File: config.mk
export PLATFORM = asap7
export DESIGN_NAME = dsm_array
export DESIGN_NICKNAME = d
export VERILOG_FILES = /design/src/rtl/dsm_array.sv
export SDC_FILE = /design/constraint.sdc
export NUM_CORES = 1
export LEC_CHECK = 0
export CAP_MARGIN = 20
export CORE_UTILIZATION = 55
export CORNER = WC
export CTS_BUF_LIST = BUFx16f_ASAP7_75t_R
export CTS_CLUSTER_SIZE = 16
export DETAILED_ROUTE_END_ITERATION = 16
export DONT_BUFFER_PORTS = 1
export PLACE_DENSITY = 0.74
export SLEW_MARGIN = 40
export SYNTH_ARGS = -nofsm -noshare
export SYNTH_HDL_FRONTEND = slang
export SYNTH_SLANG_ARGS = --single-unit
export TNS_END_PERCENT = 1
File: constraint.sdc
# times in ps, capacitances in fF
create_clock -name clock -period 1560 [get_ports clock]
set_input_delay 78 -clock clock [delete_from_list [all_inputs] [get_ports clock]]
set_output_delay 78 -clock clock [all_outputs]
set_load 2 [all_outputs]
File: src/rtl/dsm_array.sv
// dsm_array: multi-channel 1-bit delta-sigma modulator.
// Each channel turns an unsigned WIDTH-bit level into a pulse-density stream.
// The order is selected at run time and shared by all channels:
// first order (accumulator carry) or second order (two saturating integrators).
// A shared divider sets the update rate. Per-channel hold registers are
// written by a load strobe. Each channel has a sticky saturation flag.
module dsm_array #(
    parameter int WIDTH     = 20,
    parameter int NUM_CH    = 1,
    parameter int RATE_DIV  = 1,
    parameter int INT_GUARD = 4
) (
    input  logic                    clock,
    input  logic                    reset,
    input  logic                    en,
    input  logic                    order_sel,
    input  logic                    vin_load,
    input  logic [NUM_CH*WIDTH-1:0] vin,
    input  logic                    ovf_clr,
    output logic                    update,
    output logic [NUM_CH-1:0]       pwm,
    output logic [NUM_CH-1:0]       ovf
);

    // Integrator width, and a wider working width so sums never wrap before clamping
    localparam int IW = WIDTH + INT_GUARD + 1;
    localparam int SW = IW + 2;
    localparam int CW = (RATE_DIV > 1) ? $clog2(RATE_DIV) : 1;
    localparam logic [CW-1:0] DIV_LAST = CW'(RATE_DIV - 1);
    localparam logic signed [SW-1:0] FB_FULL = {{(SW-WIDTH-1){1'b0}}, 1'b1, {WIDTH{1'b0}}};
    localparam logic signed [SW-1:0] INT_MAX = {3'b000, {(IW-1){1'b1}}};
    localparam logic signed [SW-1:0] INT_MIN = {3'b111, {(IW-1){1'b0}}};

    logic [CW-1:0]          div_cnt;
    logic                   order_q;
    logic                   order_chg;
    logic                   div_wrap;
    logic                   step;

    logic [WIDTH-1:0]       hold [NUM_CH];
    logic [WIDTH-1:0]       acc  [NUM_CH];
    logic signed [IW-1:0]   i1   [NUM_CH];
    logic signed [IW-1:0]   i2   [NUM_CH];

    logic [WIDTH:0]         fo_sum [NUM_CH];
    logic signed [SW-1:0]   fb_val [NUM_CH];
    logic signed [SW-1:0]   raw1   [NUM_CH];
    logic signed [SW-1:0]   raw2   [NUM_CH];
    logic signed [IW-1:0]   i1_nxt [NUM_CH];
    logic signed [IW-1:0]   i2_nxt [NUM_CH];
    logic [NUM_CH-1:0]      y_bit;
    logic [NUM_CH-1:0]      ovf_set;

    function automatic logic signed [SW-1:0] sext(input logic signed [IW-1:0] v);
        return {{(SW-IW){v[IW-1]}}, v};
    endfunction

    function automatic logic out_of_range(input logic signed [SW-1:0] v);
        return (v > INT_MAX) || (v < INT_MIN);
    endfunction

    function automatic logic signed [IW-1:0] clamp_iw(input logic signed [SW-1:0] v);
        logic signed [IW-1:0] r;
        if (v > INT_MAX) begin
            r = INT_MAX[IW-1:0];
        end else if (v < INT_MIN) begin
            r = INT_MIN[IW-1:0];
        end else begin
            r = v[IW-1:0];
        end
        return r;
    endfunction

    // A change of order is detected against the registered copy. It spends one edge
    // clearing the modulator state, and that edge produces no update.
    assign order_chg = (order_sel != order_q);
    assign div_wrap  = (div_cnt == DIV_LAST);
    assign step      = en & div_wrap & ~order_chg;
    assign update    = reset & step;

    // Rate divider: free-runs while enabled, frozen otherwise
    always_ff @(posedge clock or negedge reset) begin
        if (!reset) begin
            div_cnt <= '0;
        end else if (en) begin
            div_cnt <= div_wrap ? '0 : div_cnt + 1'b1;
        end
    end

    // Registered copy of the order select, advanced only while running
    always_ff @(posedge clock or negedge reset) begin
        if (!reset) begin
            order_q <= 1'b0;
        end else if (en) begin
            order_q <= order_sel;
        end
    end

    // Per-channel level hold registers, written by the load strobe even when stopped
    always_ff @(posedge clock or negedge reset) begin
        if (!reset) begin
            for (int k = 0; k < NUM_CH; k++) begin
                hold[k] <= '0;
            end
        end else if (vin_load) begin
            for (int k = 0; k < NUM_CH; k++) begin
                hold[k] <= vin[k*WIDTH +: WIDTH];
            end
        end
    end

    // Next-state arithmetic for both modulator orders, with saturation detection
    always_comb begin
        y_bit   = '0;
        ovf_set = '0;
        fo_sum  = '{default: '0};
        fb_val  = '{default: '0};
        raw1    = '{default: '0};
        raw2    = '{default: '0};
        i1_nxt  = '{default: '0};
        i2_nxt  = '{default: '0};
        for (int k = 0; k < NUM_CH; k++) begin
            fo_sum[k]  = {1'b0, acc[k]} + {1'b0, hold[k]};
            y_bit[k]   = ~i2[k][IW-1];
            fb_val[k]  = y_bit[k] ? FB_FULL : '0;
            raw1[k]    = sext(i1[k]) + $signed({{(SW-WIDTH){1'b0}}, hold[k]}) - fb_val[k];
            i1_nxt[k]  = clamp_iw(raw1[k]);
            raw2[k]    = sext(i2[k]) + sext(i1_nxt[k]) - fb_val[k];
            i2_nxt[k]  = clamp_iw(raw2[k]);
            ovf_set[k] = step & order_sel & (out_of_range(raw1[k]) | out_of_range(raw2[k]));
        end
    end

    // Modulator state and outputs: cleared on an order change, advanced on update edges
    always_ff @(posedge clock or negedge reset) begin
        if (!reset) begin
            for (int k = 0; k < NUM_CH; k++) begin
                acc[k] <= '0;
                i1[k]  <= '0;
                i2[k]  <= '0;
            end
            pwm <= '0;
        end else if (en && order_chg) begin
            for (int k = 0; k < NUM_CH; k++) begin
                acc[k] <= '0;
                i1[k]  <= '0;
                i2[k]  <= '0;
            end
        end else if (step) begin
            for (int k = 0; k < NUM_CH; k++) begin
                if (order_sel) begin
                    i1[k]  <= i1_nxt[k];
                    i2[k]  <= i2_nxt[k];
                    pwm[k] <= y_bit[k];
                end else begin
                    acc[k] <= fo_sum[k][WIDTH-1:0];
                    pwm[k] <= fo_sum[k][WIDTH];
                end
            end
        end
    end

    // Sticky overflow flags; a new saturation wins over a simultaneous clear
    always_ff @(posedge clock or negedge reset) begin
        if (!reset) begin
            ovf <= '0;
        end else begin
            ovf <= (ovf & ~{NUM_CH{ovf_clr}}) | ovf_set;
        end
    end

endmodule

[Word-level counts from Yosys, hierarchy flattened]
Index checks and enable logic that the tools add are counted.
Word-level totals
  register bits: 94
  output and inout port bits: 3
  word-level logic and storage cells: 57
Cells by class
  $add $sub $neg: 6
  $lt $le $gt $ge: 4
  equal/unequal tests: 2
  multiplexer cells: 16
  bitwise gates (word level): 13
  reduce and logical (&&, ||, !) cells: 8
Operator list (number)
  2-to-1 mux 25 bit: 10
  2-to-1 mux 20 bit: 3
  > comparator 27 x 25 -> 1 bit, second input constant: 2
  < comparator 27 x 25 -> 1 bit, second input constant: 2
  subtractor 26 x 22 -> 27 bit: 2
  adder 25 x 21 -> 26 bit: 1
  adder 25 x 25 -> 26 bit: 1
  adder 20 x 20 -> 21 bit: 1
  2-to-1 mux 21 bit: 1
  bitwise AND 1 bit: 6
  AND reduction 2 bit: 3
  inverter 1 bit: 5
  nonzero test 2 bit: 2
  logical OR 1 bit: 2
  2-to-1 mux 1 bit: 2
  inequality test 2 x 1 -> 1 bit, second input constant: 1
  bitwise OR 1 bit: 2
  adder 1 bit, second input constant: 1
  logical AND 1 bit: 1
  inequality test 1 bit: 1

[Longest topological paths before layout]
Gate-level depths: netlist (run 1).
  depth after elaboration: 13
  mapped depth: 27
  mapped depth without buffers: 24

[Least setup slack after synthesis (run 1)]
Ideal clock, no wire load.
  kind: register to register
  start point: register i1[19] (netlist name)
  end point: register i2[11] (netlist name)
  library setup time: 13.4 ps
  data arrival time: 1352.6 ps
  data required time: 1546.6 ps
  slack: 194.1 ps
  cell stages (with the launch flop): 26
  path buffers: 5
  path through: DFFASRHQNx1 AND2x2 FAx1 INVx1 AOI21x1 AND2x2 AND2x2 AND4x1 AO32x1 BUFx6f NOR3x2 OR3x1 BUFx6f BUFx2 AO21x1 BUFx2 FAx1 XNOR2x2 AOI21x1 NAND2x1 OA211x2 AO32x1 OA21x2 AND2x4 BUFx6f AO221x2
On the way
  cells in the longest elaborated chain, start to end: 13
  elaborated cells between the ends (all ways): 15
  those cells by class: 4 x add/sub; 4 x order compare; 7 x mux
RTL lines
  start: declaration: RTL line 42  | logic signed [IW-1:0] i1 [NUM_CH];
  start signal: indexed assignment: RTL line 152  | i1[k] <= i1_nxt[k];
  adder 25 x 21 -> 26 bit *: RTL line 126  | raw1[k] = sext(i1[k]) + $signed({{(SW-WIDTH){1'b0}}, hold[k]}) - fb_val[k];
  subtractor 26 x 22 -> 27 bit *: RTL line 126
  < comparator 27 x 25 -> 1 bit: RTL line 66  | end else if (v < INT_MIN) begin
  2-to-1 mux 25 bit: RTL line 66
  2-to-1 mux 25 bit *: RTL line 64  | if (v > INT_MAX) begin
  adder 25 x 25 -> 26 bit *: RTL line 128  | raw2[k] = sext(i2[k]) + sext(i1_nxt[k]) - fb_val[k];
  subtractor 26 x 22 -> 27 bit *: RTL line 128
  < comparator 27 x 25 -> 1 bit: RTL line 66
  2-to-1 mux 25 bit: RTL line 66
  2-to-1 mux 25 bit *: RTL line 64
  2-to-1 mux 25 bit *: RTL line 151  | if (order_sel) begin
  2-to-1 mux 25 bit *: RTL line 149  | end else if (step) begin
  2-to-1 mux 25 bit *: RTL line 143  | end else if (en && order_chg) begin
  end signal: indexed assignment: RTL line 153  | i2[k] <= i2_nxt[k];
  end: declaration: RTL line 43  | logic signed [IW-1:0] i2 [NUM_CH];
Mark *: on every way between the ends. The rest lies on a longest branch, timed or not. The select of a mux whose other input is x is not followed.
A chain may end at the register's enable or synchronous reset.

[Worst setup path after layout (run 1)]
  start point: register i2[24] (netlist name)
  end point: register i2[3] (netlist name)
On the way
  cells in the longest elaborated chain, start to end: 13
  elaborated cells between the ends (all ways): 15
  those cells by class: 3 x add/sub; 4 x order compare; 8 x mux
RTL lines
  2-to-1 mux 21 bit: RTL line 125  | fb_val[k] = y_bit[k] ? FB_FULL : '0;
  subtractor 26 x 22 -> 27 bit: RTL line 126
  < comparator 27 x 25 -> 1 bit: RTL line 66
  2-to-1 mux 25 bit: RTL line 66
  2-to-1 mux 25 bit: RTL line 64
  adder 25 x 25 -> 26 bit: RTL line 128
  subtractor 26 x 22 -> 27 bit *: RTL line 128
  < comparator 27 x 25 -> 1 bit: RTL line 66
  2-to-1 mux 25 bit: RTL line 66
  2-to-1 mux 25 bit *: RTL line 64
  2-to-1 mux 25 bit *: RTL line 151
  2-to-1 mux 25 bit *: RTL line 149
  2-to-1 mux 25 bit *: RTL line 143
Marks and branches as above.

==> results of run 1 <==
placed cells by master, fill, tap and decap left out, types with 13 or more instances in the layout:
master,Yosys,routed
AO21x1,129,129
XNOR2x2,93,93
DFFASRHQNx1,93,93
TIEHIx1,1,93
INVx1,88,88
AND2x2,71,71
NAND2x1,69,69
NOR2x1,62,62
AND3x1,59,59
OA21x2,53,53
OAI21x1,46,46
OR3x1,39,39
XOR2x2,37,37
MAJx2,36,36
OR2x2,24,24
AO22x1,24,24
AO221x1,24,24
AOI21x1,23,23
AO32x1,20,20
AO221x2,20,20
NAND3x1,19,19
OA31x2,17,17
OAI22x1,17,17
AO31x2,16,16
AND4x1,14,14
OA211x2,14,14
OR4x1,13,13
AOI22x1,13,13
stage by stage:
stage	util [%]	cells
floorplan	-	1369
global placement	56.11	1425
detailed placement	56.17	1427
CTS	57.45	1444
global route	58.01	1454
finish	58.01	1454
path summary, 6_finish.rpt:
kind / startpoint / end / slack, ps / cells past startpoint
setup / recovery: i2[24] / i2[3] / 152 / 19
hold reg to reg: acc[3] / acc[3] / 86 / 1
setup reg to reg: i2[24] / i2[3] / 152 / 19
hold / removal: reset / i2[0] / 10 / 1
max in group asynchronous: reset / acc[17] / 1465 / 2
min in group clock: vin[15] / hold[15] / 12 / 1
flip-flops by register name, summed over array words and instances (netlist names):
signal	count
acc	20
order_q	1
hold	20
i1	25
ovf	1
pwm	1
i2	25
layout make-up:
cell class | count | area (µm²)
fill | 1570 | 126.2
multi-input combinational | 1012 | 120.9
sequential | 93 | 35.25
tie | 93 | 4.068
inverter | 88 | 3.849
tap | 128 | 3.732
clock buffer | 9 | 2.887
timing repair buffer | 24 | 2.843
clock inverter | 7 | 0.8019
timing repair:
action | 4_1_cts | 5_1_grt
hold endpoints to repair | 93 | 0
endpoints found under the setup margin | 0 | 0
hold buffers | 1 | 0
logic make-up after synthesis:
| logic type | after synthesis | synth area share [%] |
|---|---|---|
| AOI/OAI and AO/OA | 449 | 33.85 |
| xor gates and xnor gates | 132 | 12.66 |
| adders and majority gates | 43 | 3.676 |
| buffers and inverters | 171 | 6.707 |
| DFF | 93 | 21.06 |
| other | 1 | 0.02613 |
| and+or+nand+nor | 388 | 22.02 |
routing by layer:
layer  part of all wire (%)  GRT usage [%]  vias up  wire length (µm)
M5                     0.81          1.359        0                27
M2                       40          26.51     6924              1353
M6                        0              0        0                 0
M1                        -              -     4593                 -
M3                       49          21.19      648              1651
M4                      9.4          1.691       30               314
M7                        0              0        -                 0
==> flow_summary.ini, run 1 <==
[place]
placed_area_um2 = 168.8
io_buffers = 0
dp_hpwl_mm = 2.607
routabilityCongestion = 0.5942
pre_cts_slack_ps = 149.3

[detailed_routing]
via_per_inst = 8.387
vias = 12195
antenna_left = 0
drt_iter0_drc = 328
wl_per_cell_um = 2.301
routed_wl_mm = 3.346
drc = 0
first_pass_iters = 4

[cts]
cts_buffers = 9
clock_sinks = 93
cts_setup_buffers = 0
clk_pin_slew_ps = 18
cts_tree = done
clockBufferDepth = 2
cts-root-buf = BUFx16f
clk_latency_ps = 70
cts_max_level = 3

[setup_path]
critical_path_buf_inv_count = 2
cp_data_required_time_ps = 1596
path_cells = FAx1 -> INVx1 -> AOI21x1 -> AND2x2 -> AND2x2 -> AND4x1 -> AO32x1 -> OR3x1 -> BUFx3 -> AO32x1 -> XNOR2x2 -> AO22x1 -> AO211x2 -> OA21x2 -> OA21x2 -> OAI22x1 -> OA31x2 -> OA31x2 -> AO21x1
cp-start-kind = flop
crit_fanout = 25
max_stage_delay_ps = 159
endpoint_kind = flop
crit_path_top_delay_cell = DFFASRHQNx1
worstSetupPathType = reg -> reg
path_delay_family = compound AO/OA/AOI/OAI gates
critical_path_arrival_ps = 1444

[sta]
fin_worst_skew_ps = 6.543
fin_setup_tns_ps = 0
max-slew-margin-rel_pct = 43.27
setup_slack_ps = 152.0
finalHoldViolations = 0
min_period_ps = 1408
finalCritPeriodShare_pct = 90.25
slew_violations = 0
rsz0062_at_grt = false
holdWs_ps = 10.19
tightest_slew_ps = 181.5
setup_viol = 0
fmax_mhz = 710.2

[global_routing]
grt_first_pass_wirelength_mm = 5.232
grt_max_degree = 94
grt-ovfl-total = 0
track_usage_pct = 10.48
grt_pass1_vias = 10423

[flow_run]
max_cap_violations = 0

[hold_path]
hp-class = in -> async

[floorplanning]
io_pins = 29
start_util_pct = 55.71
die_y_um = 19.45
die-area_um2 = 378.1
core_area_um2 = 300.5
rows = 64
fp.dieW_um = 19.45

[yosys]
synth.top_cell.area_share_pct = 21.06
synth.avg_cell_area_um2 = 0.1311
synthFlopType = DFFASRHQNx1
synth_area_um2 = 167.4
yosys-top-cells-count = AO21x1, DFFASRHQNx1, XNOR2x2
synthCells = 1277
synth_seq_cells = 93
synth_top_cell_by_area = DFFASRHQNx1
yosys_warnings = 1
synth.most_common_cell = AO21x1
synth-async-reset-ratio_pct = 100.0
yosysSeqAreaShare_pct = 21.06
yosysUniqueCellTypes = 50
ys_top_cells_by_area = DFFASRHQNx1, XNOR2x2, AO21x1

[finish]
insertedDiodeCount = 0
area_delta_synth_final_pct = 4.129
stdcell_area_um2 = 174.3
nets = 1354
drive_above_1_share_pct = 33.56

[outcome]
outcome = finished clean
Power of run 1 is left out: the tool's default activity adds up to more than one toggle a clock period on the data nets, which glitch-free logic cannot reach.
==> inputs of run 2 (changes only) <==
--- a/config.mk
+++ b/config.mk
@@ -12,7 +12,8 @@
 export CTS_CLUSTER_SIZE = 16
 export DETAILED_ROUTE_END_ITERATION = 16
 export DONT_BUFFER_PORTS = 1
-export PLACE_DENSITY = 0.74
+export GPL_ROUTABILITY_DRIVEN = 1
+export PLACE_DENSITY = 0.7
 export SLEW_MARGIN = 40
 export SYNTH_ARGS = -nofsm -noshare
 export SYNTH_HDL_FRONTEND = slang
==> flow_summary.ini, run 2 (synthesis gave the netlist of run 1 again) <==
[cts]
clk_pin_slew_ps = 21
cts-root-buf = BUFx16f
clockBufferDepth = 2
cts_tree = done
clk_latency_ps = 70
cts_max_level = 3
clock_sinks = 93
cts_buffers = 9

[floorplanning]
start_util_pct = 55.71
rows = 64
core_area_um2 = 300.5
die_y_um = 19.45
io_pins = 29
die-area_um2 = 378.1
fp.dieW_um = 19.45

[sta]
min_period_ps = 1418
fin_setup_tns_ps = 0
rsz0062_at_grt = false
fmax_mhz = 705.3
finalCritPeriodShare_pct = 90.89
fin_worst_skew_ps = 6.710
finalHoldViolations = 0
setup_viol = 0
max-slew-margin-rel_pct = 44.88
tightest_slew_ps = 176.4
slew_violations = 0

[setup_path]
path_cells = AND2x2 -> FAx1 -> BUFx2 -> INVx1 -> AOI21x1 -> AND2x2 -> AND2x2 -> AND4x1 -> AO32x1 -> OR3x1 -> BUFx2 -> AO32x1 -> XNOR2x2 -> AO22x1 -> AO211x2 -> OA21x2 -> OA21x2 -> OAI22x1 -> OA31x2 -> OA31x2 -> AO21x1
cp_data_required_time_ps = 1595
critical_path_arrival_ps = 1453
worstSetupPathType = reg -> reg
critical_path_buf_inv_count = 3
cp-start-kind = flop
path_delay_family = compound AO/OA/AOI/OAI gates
crit_path_frequent_cell = AND2x2
rr_endpoint = i2[3]
endpoint_kind = flop
ff2ff_setup_slack_ps = 142
max_stage_delay_ps = 130
reg2reg_depth = 21
crit_path_top_delay_cell = DFFASRHQNx1
crit_fanout = 25
reg2reg_from = hold[19]

[detailed_routing]
drc = 0
via_per_inst = 8.378
drt_iter0_drc = 255
routed_wl_mm = 3.470
antenna_left = 0
wl_per_cell_um = 2.387
first_pass_iters = 4
vias = 12182

[finish]
reg.largest.list = i1 x25, i2 x25
nets = 1354
area_delta_synth_final_pct = 4.050
drive_above_1_share_pct = 33.48
insertedDiodeCount = 0
mostFrequentLayoutCell = AO21x1
layout_common_cells = AO21x1, XNOR2x2, DFFASRHQNx1, TIEHIx1, INVx1

[global_routing]
grt_first_pass_wirelength_mm = 5.425
track_usage_pct = 10.98
grt-ovfl-total = 0
grt_max_degree = 94
grt_pass1_vias = 10677

[place]
routabilityCongestion = 0.5887
dp_hpwl_mm = 2.675
io_buffers = 0

[hold_path]
min-delay-start = vin[5]
hp-class = in -> reg
whs_endpoint = hold[5]
min_path_cells = 1

[flow_run]
max_cap_violations = 0

[outcome]
outcome = finished clean
==> run 2: changes by cell type in the layout (fill, tap and decap cells not counted), moves of 2 or more <==
cell / before / now
BUFx2: 11 / 13
BUFx3: 6 / 4
INVx3: 3 / 0
INVx4: 0 / 4
==> run 2: final cells by class <==
class / count / area [µm²]
Tap cell: 128 / 3.732
Timing Repair Buffer: 24 / 2.697
Sequential cell: 93 / 35.25
Clock inverter: 7 / 0.8165
Fill cell: 1608 / 126.3
Inverter: 88 / 3.849
Clock buffer: 9 / 2.887
Tie cell: 93 / 4.068
Multi-Input combinational cell: 1012 / 120.9
==> run 2: repair_timing <==
action	in CTS	in global routing
hold endpoints to repair	93	0
hold buffers	1	0
setup buffers	0	0
==> run 2: worst max-delay path by stage <==
stage / start / endpoint / slack, ps / cells after the start
CTS: hold[19] / i2[3] / 134 / 21
global route: hold[19] / i2[3] / 108 / 21
finish: hold[19] / i2[3] / 142 / 21
global placement: hold[19] / i2[3] / 172 / 21
floorplan: i1[19] / i2[11] / 194 / 25
detailed placement: hold[19] / i2[3] / 141 / 21
==> run 2: metrics by stage <==
stage               hold WS [ps]  worst slack, ps  instances  utilization, %  area (µm²)
CTS                        6.382            133.5       1446           57.51       172.8
finish                     11.51            142.2       1454           57.97       174.2
detailed placement         54.12            141.3       1429           56.22       168.9
floorplan                  49.75            194.1       1369               -       171.4
global placement           54.12            172.5       1427           56.16       168.7
global route               7.370            108.4       1454           57.97       174.2
==> run 2: layer usage <==
layer	track usage [%]	wire (µm)	vias to the layer above	part of all wire, %
M7	0	0	-	0
M6	0	0	0	0
M5	1.488	31	0	0.89
M4	1.906	274	30	7.9
M3	22.71	1737	603	50
M2	26.99	1427	6956	41
M1	-	-	4593	-
Power of run 2 is left out for the same reason.
==> inputs of run 3 (changes only) <==
--- a/config.mk
+++ b/config.mk
@@ -13,7 +13,7 @@
 export DETAILED_ROUTE_END_ITERATION = 16
 export DONT_BUFFER_PORTS = 1
 export GPL_ROUTABILITY_DRIVEN = 1
-export PLACE_DENSITY = 0.7
+export PLACE_DENSITY = 0.73
 export SLEW_MARGIN = 40
 export SYNTH_ARGS = -nofsm -noshare
 export SYNTH_HDL_FRONTEND = slang
==> constraint.sdc (replaced) <==
# times in ps, capacitances in fF
create_clock -name clock -period 1229 [get_ports clock]
set_input_delay 61.45 -clock clock [delete_from_list [all_inputs] [get_ports clock]]
set_output_delay 61.45 -clock clock [all_outputs]
set_load 2 [all_outputs]
==> flow_summary.ini, run 3 (synthesis gave the netlist of run 1 again) <==
[outcome]
outcome = finished clean

[floorplanning]
die-area_um2 = 378.1
rows = 64
io_pins = 29
fp.dieW_um = 19.45
core_area_um2 = 300.5
die_y_um = 19.45
start_util_pct = 55.71

[hold_path]
hp-class = in -> reg
min-delay-start = ovf_clr

[setup_path]
path_cells = BUFx2 -> XOR2x2 -> AO22x1 -> OA31x2 -> AO22x1 -> AO32x1 -> AND2x2 -> BUFx2 -> OR3x1 -> BUFx5 -> AND2x2 -> OR3x1 -> OA211x2 -> AO21x1 -> AO221x1 -> AOI21x1 -> AO32x2 -> OA31x2 -> OA31x2 -> AO21x1
crit_fanout = 17
crit_path_frequent_cell = OA31x2
reg2reg_from = hold[19]
crit_path_top_delay_cell = DFFASRHQNx1
startpoint = hold[19]
endpoint_kind = flop
worstSetupPathType = reg -> reg
cp-start-kind = flop
max_stage_delay_ps = 92
cp_data_required_time_ps = 1267
critical_path_arrival_ps = 1235

[finish]
insertedDiodeCount = 0
area_delta_synth_final_pct = 8.048
stdcell_area_um2 = 180.9
reg.largest.list = i1 x25, i2 x25
layout_common_cells = AO21x1, XNOR2x2, DFFASRHQNx1, TIEHIx1, INVx1
nets = 1432
mostFrequentLayoutCell = AO21x1
drive_above_1_share_pct = 37.39

[cts]
cts-root-buf = BUFx16f
cts_buffers = 9
cts_max_level = 3
cts_tree = done
clock_sinks = 93
clk_pin_slew_ps = 21
clk_latency_ps = 72
clockBufferDepth = 2

[global_routing]
grt_max_degree = 94
track_usage_pct = 11.00
grt-ovfl-total = 0
grt_pass1_vias = 10999
grt_first_pass_wirelength_mm = 5.483

[place]
dp_hpwl_mm = 2.715
placed_area_um2 = 171.9
routabilityCongestion = 0.6052
io_buffers = 0

[sta]
finalHoldViolations = 0
fin_worst_skew_ps = 7.505
tightest_slew_ps = 181.7
max-slew-margin-rel_pct = 43.22
finalCritPeriodShare_pct = 97.45
min_period_ps = 1198
setup_viol = 0
rsz0062_at_grt = false
slew_violations = 0
fmax_mhz = 835.0

[detailed_routing]
routed_wl_mm = 3.533
antenna_left = 0
via_per_inst = 8.260
drc = 0
vias = 12655
first_pass_iters = 5
wl_per_cell_um = 2.306
drt_iter0_drc = 340

[flow_run]
max_cap_violations = 0
run 3: cell count changes in the layout (fill, tap and decap cells not counted), moves of 2 or more:
cell	delta
INVx4	-2
BUFx3	+2
AO32x1	-2
CKINVDCx6p67	+2
BUFx2	+73
AO32x2	+2
BUFx5	+2
run 3: area by class of cell:
| class | count | area (µm²) |
|---|---|---|
| sequential | 93 | 35.25 |
| inverter | 88 | 3.849 |
| clock inverter | 7 | 1.400 |
| tie | 93 | 4.068 |
| tap | 128 | 3.732 |
| multi-input combinational | 1013 | 121.2 |
| timing repair buffer | 101 | 8.427 |
| clock buffer | 9 | 2.887 |
| fill | 1589 | 119.6 |
run 3: worst max-delay path, delay by kind of cell, from the launching register on:
family | cells | cell delay, ps
AOI/OAI and AO/OA | 12 | 622
buffers and inverters | 3 | 166
and+or+nand+nor | 4 | 219
xor gates and xnor gates | 1 | 55
DFF | 1 | 92
run 3: what timing repair did:
action                                 CTS  global route
setup buffers                            1             3
pin swaps                                1             4
endpoints found under the hold margin  113            23
setup endpoints to repair                1            24
hold buffers                            40             1
cloned                                   0             1
run 3: worst paths after layout:
kind	cells past startpoint	slack, ps	end
max	20	31	i2[3]
min in group asynchronous	2	18	i2[1]
min reg2reg	1	89	acc[3]
max reg2reg	20	31	i2[3]
max in group asynchronous	4	1058	i1[20]
min	2	4	ovf
run 3: per-stage QoR:
| step | cells | hold slack (ps) | setup TNS [ps] | setup slack [ps] | utilization [%] |
|---|---|---|---|---|---|
| after global placement | 1460 | 37.81 | 0 | 19.86 | 57.02 |
| after detailed placement | 1465 | 37.80 | 0 | 2.076 | 57.20 |
| after floorplan | 1369 | 33.20 | -2795 | -117.0 | - |
| after CTS | 1522 | 0.8199 | 0 | 3.586 | 59.66 |
| final | 1532 | 4.284 | 0 | 31.34 | 60.20 |
| after global routing | 1532 | 2.555 | 0 | 1.257 | 60.20 |
run 3: layer usage:
layer  share of wire [%]  up-vias  wire, µm  global-route usage (%)
M7                     0        -         0                       0
M6                     0        0         0                       0
M5                   1.0        0        36                   1.477
M4                   8.5       34       301                   1.773
M3                    51      682      1797                   23.01
M2                    40     7184      1396                   26.84
M1                     -     4755         -                       -
Power of run 3 is left out for the same reason.
